<file path="src/rtl/isa_pkg.sv">
// rtl/isa_pkg.sv - shared opcode constants, sequencer state encoding and operand-use helpers
package isa_pkg;

    localparam logic [5:0] OP_R   = 6'h03;
    localparam logic [5:0] OP_J   = 6'h02;
    localparam logic [5:0] OP_JAL = 6'h07;
    localparam logic [5:0] OP_BEQ = 6'h04;
    localparam logic [5:0] OP_BNE = 6'h05;
    localparam logic [5:0] OP_SW  = 6'h2B;
    localparam logic [5:0] OP_LW  = 6'h23;

    // Wide enough for LOAD_LAT up to 7 and FLUSH_CYC up to 3
    localparam int SEQ_CNT_W = 3;

    typedef enum logic [1:0] {
        ST_RUN   = 2'd0,
        ST_STALL = 2'd1,
        ST_FLUSH = 2'd2
    } seq_state_t;

    // Jumps carry only an immediate target, every other opcode reads rs
    function automatic logic uses_rs(input logic [5:0] op);
        return !(op == OP_J || op == OP_JAL);
    endfunction

    // rt is a source only for register-register ops, stores and compares
    function automatic logic uses_rt(input logic [5:0] op);
        return (op == OP_R) || (op == OP_SW) || (op == OP_BEQ) || (op == OP_BNE);
    endfunction

endpackage

</file>
<file path="src/rtl/sat_counter.sv">
// rtl/sat_counter.sv - saturating event counter with async active-high reset
module sat_counter #(
    parameter int W = 16
) (
    input  logic         clk,
    input  logic         rst,
    input  logic         inc,
    output logic [W-1:0] count
);

    // Count up on inc, stick at all-ones instead of wrapping
    always_ff @(posedge clk or posedge rst) begin
        if (rst) begin
            count <= '0;
        end else if (inc && (count != {W{1'b1}})) begin
            count <= count + W'(1);
        end
    end

endmodule

</file>
<file path="src/rtl/hazard_sequencer.sv">
// rtl/hazard_sequencer.sv - load-use stall and control-flow flush sequencer for the front end
module hazard_sequencer
    import isa_pkg::*;
#(
    parameter int LOAD_LAT  = 1,
    parameter int FLUSH_CYC = 1,
    parameter int CNT_W     = 16
) (
    input  logic             clk,
    input  logic             rst,
    input  logic             id_valid,
    input  logic [5:0]       id_opcode,
    input  logic [4:0]       id_rs,
    input  logic [4:0]       id_rt,
    input  logic             ex_mem_read,
    input  logic [4:0]       ex_dest,
    input  logic             ex_branch_taken,
    output logic             pc_write,
    output logic             ifid_write,
    output logic             ifid_flush,
    output logic             idex_flush,
    output logic             busy,
    output logic [CNT_W-1:0] stall_cnt,
    output logic [CNT_W-1:0] flush_cnt
);

    localparam logic [SEQ_CNT_W-1:0] LOAD_RELOAD  = SEQ_CNT_W'(LOAD_LAT - 1);
    localparam logic [SEQ_CNT_W-1:0] FLUSH_RELOAD = SEQ_CNT_W'(FLUSH_CYC - 1);

    seq_state_t           state, state_nx;
    logic [SEQ_CNT_W-1:0] cnt, cnt_nx;
    logic                 hazard, jump_id, branch_flush;

    // Decode-stage hazard and jump detection; register 0 is never a real producer
    always_comb begin
        hazard  = id_valid && ex_mem_read && (ex_dest != 5'd0) &&
                  ((uses_rs(id_opcode) && (ex_dest == id_rs)) ||
                   (uses_rt(id_opcode) && (ex_dest == id_rt)));
        jump_id = id_valid && ((id_opcode == OP_J) || (id_opcode == OP_JAL));
    end

    // State and remaining-cycle register
    always_ff @(posedge clk or posedge rst) begin
        if (rst) begin
            state <= ST_RUN;
            cnt   <= '0;
        end else begin
            state <= state_nx;
            cnt   <= cnt_nx;
        end
    end

    // Next state and pipeline controls; a taken branch overrides everything
    always_comb begin
        state_nx     = state;
        cnt_nx       = cnt;
        pc_write     = 1'b1;
        ifid_write   = 1'b1;
        ifid_flush   = 1'b0;
        idex_flush   = 1'b0;
        branch_flush = 1'b0;
        case (state)
            ST_RUN: begin
                if (ex_branch_taken) begin
                    ifid_flush   = 1'b1;
                    idex_flush   = 1'b1;
                    branch_flush = 1'b1;
                    if (FLUSH_CYC > 1) begin
                        state_nx = ST_FLUSH;
                        cnt_nx   = FLUSH_RELOAD;
                    end
                end else if (hazard) begin
                    pc_write   = 1'b0;
                    ifid_write = 1'b0;
                    idex_flush = 1'b1;
                    if (LOAD_LAT > 1) begin
                        state_nx = ST_STALL;
                        cnt_nx   = LOAD_RELOAD;
                    end
                end else if (jump_id) begin
                    ifid_flush = 1'b1;
                end
            end
            ST_STALL: begin
                if (ex_branch_taken) begin
                    ifid_flush   = 1'b1;
                    idex_flush   = 1'b1;
                    branch_flush = 1'b1;
                    if (FLUSH_CYC > 1) begin
                        state_nx = ST_FLUSH;
                        cnt_nx   = FLUSH_RELOAD;
                    end else begin
                        state_nx = ST_RUN;
                        cnt_nx   = '0;
                    end
                end else begin
                    pc_write   = 1'b0;
                    ifid_write = 1'b0;
                    idex_flush = 1'b1;
                    if (cnt <= SEQ_CNT_W'(1)) begin
                        state_nx = ST_RUN;
                        cnt_nx   = '0;
                    end else begin
                        cnt_nx = cnt - SEQ_CNT_W'(1);
                    end
                end
            end
            ST_FLUSH: begin
                ifid_flush   = 1'b1;
                idex_flush   = 1'b1;
                branch_flush = 1'b1;
                if (ex_branch_taken) begin
                    cnt_nx = FLUSH_RELOAD;
                end else if (cnt <= SEQ_CNT_W'(1)) begin
                    state_nx = ST_RUN;
                    cnt_nx   = '0;
                end else begin
                    cnt_nx = cnt - SEQ_CNT_W'(1);
                end
            end
            default: begin
                state_nx = ST_RUN;
                cnt_nx   = '0;
            end
        endcase
    end

    // Busy whenever a multi-cycle sequence is in progress
    always_comb begin
        busy = (state != ST_RUN);
    end

    sat_counter #(.W(CNT_W)) u_stall_cnt (
        .clk   (clk),
        .rst   (rst),
        .inc   (!pc_write),
        .count (stall_cnt)
    );

    sat_counter #(.W(CNT_W)) u_flush_cnt (
        .clk   (clk),
        .rst   (rst),
        .inc   (branch_flush),
        .count (flush_cnt)
    );

endmodule

</file>
<file path="config.mk">
export PLATFORM = asap7
export DESIGN_NAME = hazard_sequencer
export DESIGN_NICKNAME = d
export VERILOG_FILES = /design/src/rtl/isa_pkg.sv /design/src/rtl/sat_counter.sv /design/src/rtl/hazard_sequencer.sv
export SDC_FILE = /design/constraint.sdc
export NUM_CORES = 1
export LEC_CHECK = 0
export ABC_AREA = 1
export BUFFER_PORTS_ARGS = -buffer_cell BUFx2_ASAP7_75t_R
export CAP_MARGIN = 20
export CORE_ASPECT_RATIO = 0.9
export CORE_UTILIZATION = 50
export CORNER = BC
export CTS_CLUSTER_DIAMETER = 40
export CTS_CLUSTER_SIZE = 40
export DETAILED_ROUTE_END_ITERATION = 6
export PLACE_DENSITY = 0.74
export SYNTH_ARGS = -nofsm -noshare
export SYNTH_HDL_FRONTEND = slang
export SYNTH_SLANG_ARGS = --single-unit
</file>
<file path="constraint.sdc">
# times in ps, capacitances in fF
create_clock -name clk -period 410 [get_ports clk]
set_clock_uncertainty 20 [all_clocks]
set_input_delay 123 -clock clk [delete_from_list [all_inputs] [get_ports clk]]
set_output_delay 123 -clock clk [all_outputs]
set_load 5 [all_outputs]
</file>
==> results.json, run 1 <==
{
  "status": "finished clean",
  "antenna_left": 0,
  "post_drt_via_cell_ratio": 5.74,
  "ios": 63,
  "yosys-top-cells-count": "INVx1 (47), DFFASRHQNx1 (37), NOR2x1 (35), NAND2x1 (26), XOR2x2 (25)",
  "r2r_slack_ps": 129,
  "clk_pin_slew_ps": 27,
  "ff2ff_path_depth": 8,
  "setup_viol": 0,
  "synth.distinct_cells": 36,
  "rows": 32,
  "avgSynthCellArea_um2": 0.141,
  "fin_nets": 444,
  "synth-seq-area-share_pct": 31.5,
  "insertion_delay_ps": 39,
  "ir_drop_mv": 5.29,
  "placedInstanceArea_um2": 51.7,
  "max-cap-violations": 0,
  "fp.dieH_um": 11.0,
  "worst_slew_pin_slew_ps": 92.2,
  "cp_max_fo": 3,
  "htree_levels": 2,
  "synth_top_area_share_pct": 31.5,
  "cts_resized": 0,
  "endpoint_kind": "output pin",
  "drive_gt1_share_pct": 38.2,
  "period_minus_slack_ps": 398,
  "cts_hold_buf": 0,
  "finalPower_w": 0.000450,
  "regToRegStartpoint": "u_stall_cnt.count[0]$_DFFE_PP0P_",
  "yosysMostFrequentCell": "INVx1",
  "syn_to_final_growth_pct": 17.5,
  "leakagePower_nw": 28.4,
  "setup_tns_ps": 0,
  "io_buffers": 62,
  "fin_util_pct": 61.3,
  "postCtsSetupBuffers": 0,
  "maxSlewHeadroom_pct": 71.2,
  "diodes": 0,
  "ys_warn_count": 1,
  "grt_overflow": 0,
  "synth.area.top_cells": "DFFASRHQNx1 (31%), XOR2x2 (9.0%), NOR2x1 (6.9%)",
  "dieArea_um2": 131,
  "cts_max_path_buffers": 2,
  "rsz0062_at_grt": "no",
  "drtIter0Drc": 57,
  "cts.sinks": 37,
  "grt_pass1_vias": 2827,
  "worstHoldPathCells": 1,
  "hpwl_um": 601,
  "initial_core_util_pct": 52.2,
  "crit_path_start_kind": "input port",
  "grt_use_total_pct": 7.13,
  "cts_root_buffer": "BUFx2",
  "layout_worst_path_cycle_share_pct": 97.1,
  "design_area_um2": 52.3,
  "crit_type": "input port to output pin",
  "cp.arrival_ps": 255,
  "cts_tree": "built",
  "first_pass_iters": 4,
  "max_freq_ghz": 2.51,
  "cp-endpoint": "idex_flush",
  "grt_pass1_wl_um": 1240,
  "synth_area_um2": 44.5,
  "gp_congestion": 0.531,
  "numCtsBuffers": 5,
  "die_x_um": 11.9,
  "synth-main-ff-cell": "DFFASRHQNx1",
  "async_flop_share_pct": 100,
  "ys_ff_latch": 37,
  "synth_cells": 316,
  "worstSetupStartpoint": "ex_dest[0]",
  "vias": 2774,
  "netlist.top_cell.by_area": "DFFASRHQNx1",
  "drcViolationCount": 0,
  "holdCritPathClass": "flip-flop to flip-flop",
  "wl_um": 725,
  "grt_max_degree": 38,
  "final_max_slew_viol_count": 0,
  "worst_r2r_endpoint": "u_stall_cnt.count[9]$_DFFE_PP0P_",
  "power.density_nw_per_um2": 8610,
  "coreArea_um2": 85.4,
  "avgRoutedWirePerCell_um": 1.50,
  "final-hold-violation-count": 0,
  "worstPathRequired_ps": 267
}
kinds of logic (layout without fill, tap and decap cells):
family / after synthesis / after routing / share of synthesized area (%)
other: 1 / 37 / 0.0982
XOR/XNOR: 34 / 34 / 12.4
flip-flops: 37 / 37 / 31.5
AND/OR/NAND/NOR: 137 / 137 / 36.7
buffers and inverters: 66 / 133 / 8.68
AO/OA/AOI/OAI: 41 / 41 / 10.5
routing by layer:
| layer | GRT usage, % | wire length (µm) | vias to the layer above |
|---|---|---|---|
| M7 | 0 | 0 | - |
| M6 | 0 | 0 | 0 |
| M5 | 1.95 | 23 | 0 |
| M4 | 3.18 | 65 | 28 |
| M3 | 14.4 | 364 | 115 |
| M2 | 15.3 | 271 | 1505 |
| M1 | - | - | 1126 |
power by group:
part / leakage [nW] / internal, W / switching, W
clock network: 0.391 / 0.0000232 / 0.0000490
logic: 24.0 / 0.0000910 / 0.000122
registers: 3.99 / 0.000137 / 0.0000277
total: 28.4 / 0.000251 / 0.000199
state kept, by name (all words and copies together) (netlist names):
signal and cells:
u_flush_cnt.count 16, state 2, u_stall_cnt.count 16, cnt 3
critical path, stage by stage:
cell,delay (ps)
BUFx2,16
OR3x1,21
OA21x2,17
NAND2x1,10
INVx1,10
OAI21x1,8
AND3x1,21
NOR2x1,7
BUFx2,21
layout make-up:
| cell class | instances | area [µm²] |
|---|---|---|
| timing repair buffer | 65 | 4.78 |
| clock inverter | 2 | 0.175 |
| tie | 37 | 1.62 |
| tap | 64 | 1.87 |
| clock buffer | 6 | 0.437 |
| fill | 477 | 33.1 |
| inverter | 60 | 2.83 |
| sequential | 37 | 14.0 |
| multi-input combinational | 212 | 26.6 |
layout by cell type, fill, tap and decap left out, drive strengths merged, types with 2 or more instances in the layout:
cell and instances:
AND2 12, AND3 12, AO21 5, AO32 2, AOI21 11, BUF 71
DFFASRHQN 37, INV 62, NAND2 40, NAND3 21, NOR2 40, NOR3 7
OA211 2, OAI21 19, OR3 2, TIEHI 37, XNOR2 8, XOR2 26
per-stage QoR:
stage          cells  hold slack (ps)  setup slack [ps]
2_1_floorplan    352             16.8              1.30
3_3_place_gp     475             17.9              11.8
3_5_place_dp     475             18.5              11.1
4_1_cts          483             19.1              11.1
5_1_grt          483             20.8              4.88
6_report         483             18.8              11.7
worst min path at each step:
stage                                       from                                 to  slack (ps)
6_report       u_stall_cnt.count[11]$_DFFE_PP0P_  u_stall_cnt.count[11]$_DFFE_PP0P_          19
5_1_grt        u_stall_cnt.count[11]$_DFFE_PP0P_  u_stall_cnt.count[11]$_DFFE_PP0P_          21
4_1_cts        u_stall_cnt.count[11]$_DFFE_PP0P_  u_stall_cnt.count[11]$_DFFE_PP0P_          19
3_5_place_dp   u_stall_cnt.count[11]$_DFFE_PP0P_  u_stall_cnt.count[11]$_DFFE_PP0P_          19
3_3_place_gp   u_stall_cnt.count[11]$_DFFE_PP0P_  u_stall_cnt.count[11]$_DFFE_PP0P_          18
2_1_floorplan  u_stall_cnt.count[11]$_DFFE_PP0P_  u_stall_cnt.count[11]$_DFFE_PP0P_          17
Power figures use the tool's default switching activity.
==> run 2: changes to the inputs <==
--- a/config.mk
+++ b/config.mk
@@ -9,12 +9,11 @@
 export BUFFER_PORTS_ARGS = -buffer_cell BUFx2_ASAP7_75t_R
 export CAP_MARGIN = 20
 export CORE_ASPECT_RATIO = 0.9
-export CORE_UTILIZATION = 50
+export CORE_UTILIZATION = 35
 export CORNER = BC
 export CTS_CLUSTER_DIAMETER = 40
 export CTS_CLUSTER_SIZE = 40
 export DETAILED_ROUTE_END_ITERATION = 6
-export PLACE_DENSITY = 0.74
 export SYNTH_ARGS = -nofsm -noshare
 export SYNTH_HDL_FRONTEND = slang
 export SYNTH_SLANG_ARGS = --single-unit
==> run 2 against run 1 <==
Routed wire length up 4.6%; non-clock buffer count unchanged; total power up 2.7%; final area up 1.1%; largest cell class unchanged; highest routed layer unchanged.
==> results.json, run 2 (synthesized netlist as in run 1, its figures left out) <==
{
  "status": "finished clean",
  "holdCritPathClass": "flip-flop to flip-flop",
  "power.density_nw_per_um2": 8740,
  "fin_util_pct": 42.5,
  "cts_root_buffer": "BUFx4",
  "layout.cells.non_filler": 497,
  "grt_overflow": 0,
  "cp.arrival_ps": 256,
  "swShare_pct": 42.2,
  "cp_max_fo": 3,
  "crit_type": "input port to output pin",
  "crit_path_start_kind": "input port",
  "worstHoldPathCells": 1,
  "use_m2_pct": 12.5,
  "hpwl_um": 638,
  "avgRoutedWirePerCell_um": 1.53,
  "critPathMaxStageDelay_ps": 21,
  "period_minus_slack_ps": 399,
  "dieArea_um2": 176,
  "endpoint_kind": "output pin",
  "final_cell_mix": "BUFx2 (65), INVx1 (47), DFFASRHQNx1 (37), TIEHIx1 (37), NOR2x1 (35)",
  "switching_power_w": 0.000195,
  "drive_gt1_share_pct": 38.2,
  "use_m4_pct": 2.24,
  "rows": 39,
  "die_x_um": 13.9,
  "antenna_left": 0,
  "setup_ws_ps": 11.2,
  "vias": 2765,
  "layout_worst_path_cycle_share_pct": 97.3,
  "cts_hold_buf": 0,
  "r2r_slack_ps": 130,
  "final_max_slew_viol_count": 0,
  "initial_core_util_pct": 35.8,
  "insertion_delay_ps": 41,
  "grt_max_degree": 22,
  "grt_use_total_pct": 5.49,
  "fin_nets": 444,
  "ff2ff_path_depth": 8,
  "hold_end": "u_stall_cnt.count[11]$_DFFE_PP0P_",
  "min_from": "u_stall_cnt.count[11]$_DFFE_PP0P_",
  "post_drt_via_cell_ratio": 5.56,
  "numCtsBuffers": 5,
  "place_ws_ps": 11.2,
  "worst_r2r_endpoint": "u_stall_cnt.count[6]$_DFFE_PP0P_",
  "p_seq_share_pct": 35.8,
  "worstPathRequired_ps": 267,
  "grt_pass1_vias": 2779,
  "slowest_stage": "OR3x1",
  "io_buffers": 62,
  "postCtsSetupBuffers": 0,
  "coreArea_um2": 125,
  "cts_max_path_buffers": 2,
  "setup_viol": 0,
  "cts_resized": 0,
  "worst_slew_pin_slew_ps": 138,
  "clkPwrFrac_pct": 18.0,
  "wl_um": 758,
  "combPwrFrac_pct": 46.3,
  "multiInputGateArea_um2": 26.6,
  "htree_levels": 2,
  "drcViolationCount": 0,
  "cts.sinks": 37,
  "max_freq_ghz": 2.51,
  "fp.dieH_um": 12.7,
  "intPower_w": 0.000267,
  "dpl.cell_count": 489,
  "cts_tree": "built",
  "busiest_layer": "M2",
  "maxSlewHeadroom_pct": 56.9,
  "final_common_cell": "BUFx2",
  "drtIter0Drc": 44,
  "fillers": 639,
  "leakagePower_nw": 28.6,
  "gp_congestion": 0.503,
  "regToRegStartpoint": "u_stall_cnt.count[0]$_DFFE_PP0P_",
  "use_m3_pct": 10.9,
  "syn_to_final_growth_pct": 18.8,
  "crit_chain": "BUFx2, OR3x1, OA21x2, NAND2x1, INVx1, OAI21x1, AND3x1, NOR2x1, BUFx2",
  "max-cap-violations": 0,
  "register_area_um2": 14.0,
  "first_pass_iters": 5,
  "rsz0062_at_grt": "no",
  "ios": 63,
  "cp_common_cell": "BUFx2",
  "grt_pass1_wl_um": 1260,
  "setup_tns_ps": 0,
  "diodes": 0,
  "largestRegisters": "u_flush_cnt.count x16, u_stall_cnt.count x16, cnt x3",
  "clk_pin_slew_ps": 17,
  "ir_drop_mv": 2.48,
  "final-hold-violation-count": 0
}
==> run 2: cell types whose count changed in the layout (fill, tap and decap cells not counted), sizes merged <==
cell,previous run,this run
INV,62,60
BUF,71,73
==> run 2: metal layers <==
metal,share of wire [%],vias to the layer above,wire [µm]
M4,6.9,38,52
M6,0,0,0
M2,41,1503,313
M3,49,98,369
M1,-,1126,-
M7,0,-,0
M5,3.0,0,23
==> run 2: worst max-delay path: cells and delay by family <==
| kind | cells | cell delay [ps] |
|---|---|---|
| buf+inv | 3 | 46 |
| compound gates | 2 | 25 |
| simple gates | 4 | 60 |
==> run 2: layout make-up <==
class	count	share of cell area, %
timing repair buffer	65	9.15
clock buffer	8	1.38
sequential	37	26.5
inverter	60	5.35
multi-input combinational	212	50.3
tap	78	4.30
tie	37	3.06
==> run 2: worst max-delay path by stage <==
stage	depth (start not counted)	endpoint	start	slack, ps
after floorplan	8	pc_write	id_rs[4]	1
after global placement	9	idex_flush	ex_dest[0]	12
after detailed placement	9	idex_flush	ex_dest[0]	11
after CTS	9	idex_flush	ex_dest[0]	11
after global routing	9	idex_flush	ex_dest[0]	5
final	9	idex_flush	ex_dest[0]	11
==> run 2: power by group through the flow <==
| stage | clock (W) | sequential [W] | combinational (W) |
|---|---|---|---|
| 6_report | 0.0000830 | 0.000165 | 0.000214 |
| 2_1_floorplan | 0 | 0.000163 | 0.000173 |
| 4_1_cts | 0.0000860 | 0.000166 | 0.000216 |
| 3_5_place_dp | 0 | 0.000168 | 0.000216 |
| 5_1_grt | 0.0000890 | 0.000167 | 0.000223 |
| 3_3_place_gp | 0 | 0.000168 | 0.000214 |
==> run 2: stage by stage <==
| step | hold slack (ps) | total power [W] | instance area (µm²) |
|---|---|---|---|
| after floorplan | 16.8 | 0.000336 | 46.1 |
| after global placement | 18.2 | 0.000382 | 52.2 |
| after detailed placement | 19.1 | 0.000384 | 52.2 |
| after CTS | 19.3 | 0.000468 | 52.9 |
| after global routing | 20.2 | 0.000479 | 52.9 |
| final | 18.7 | 0.000462 | 52.9 |
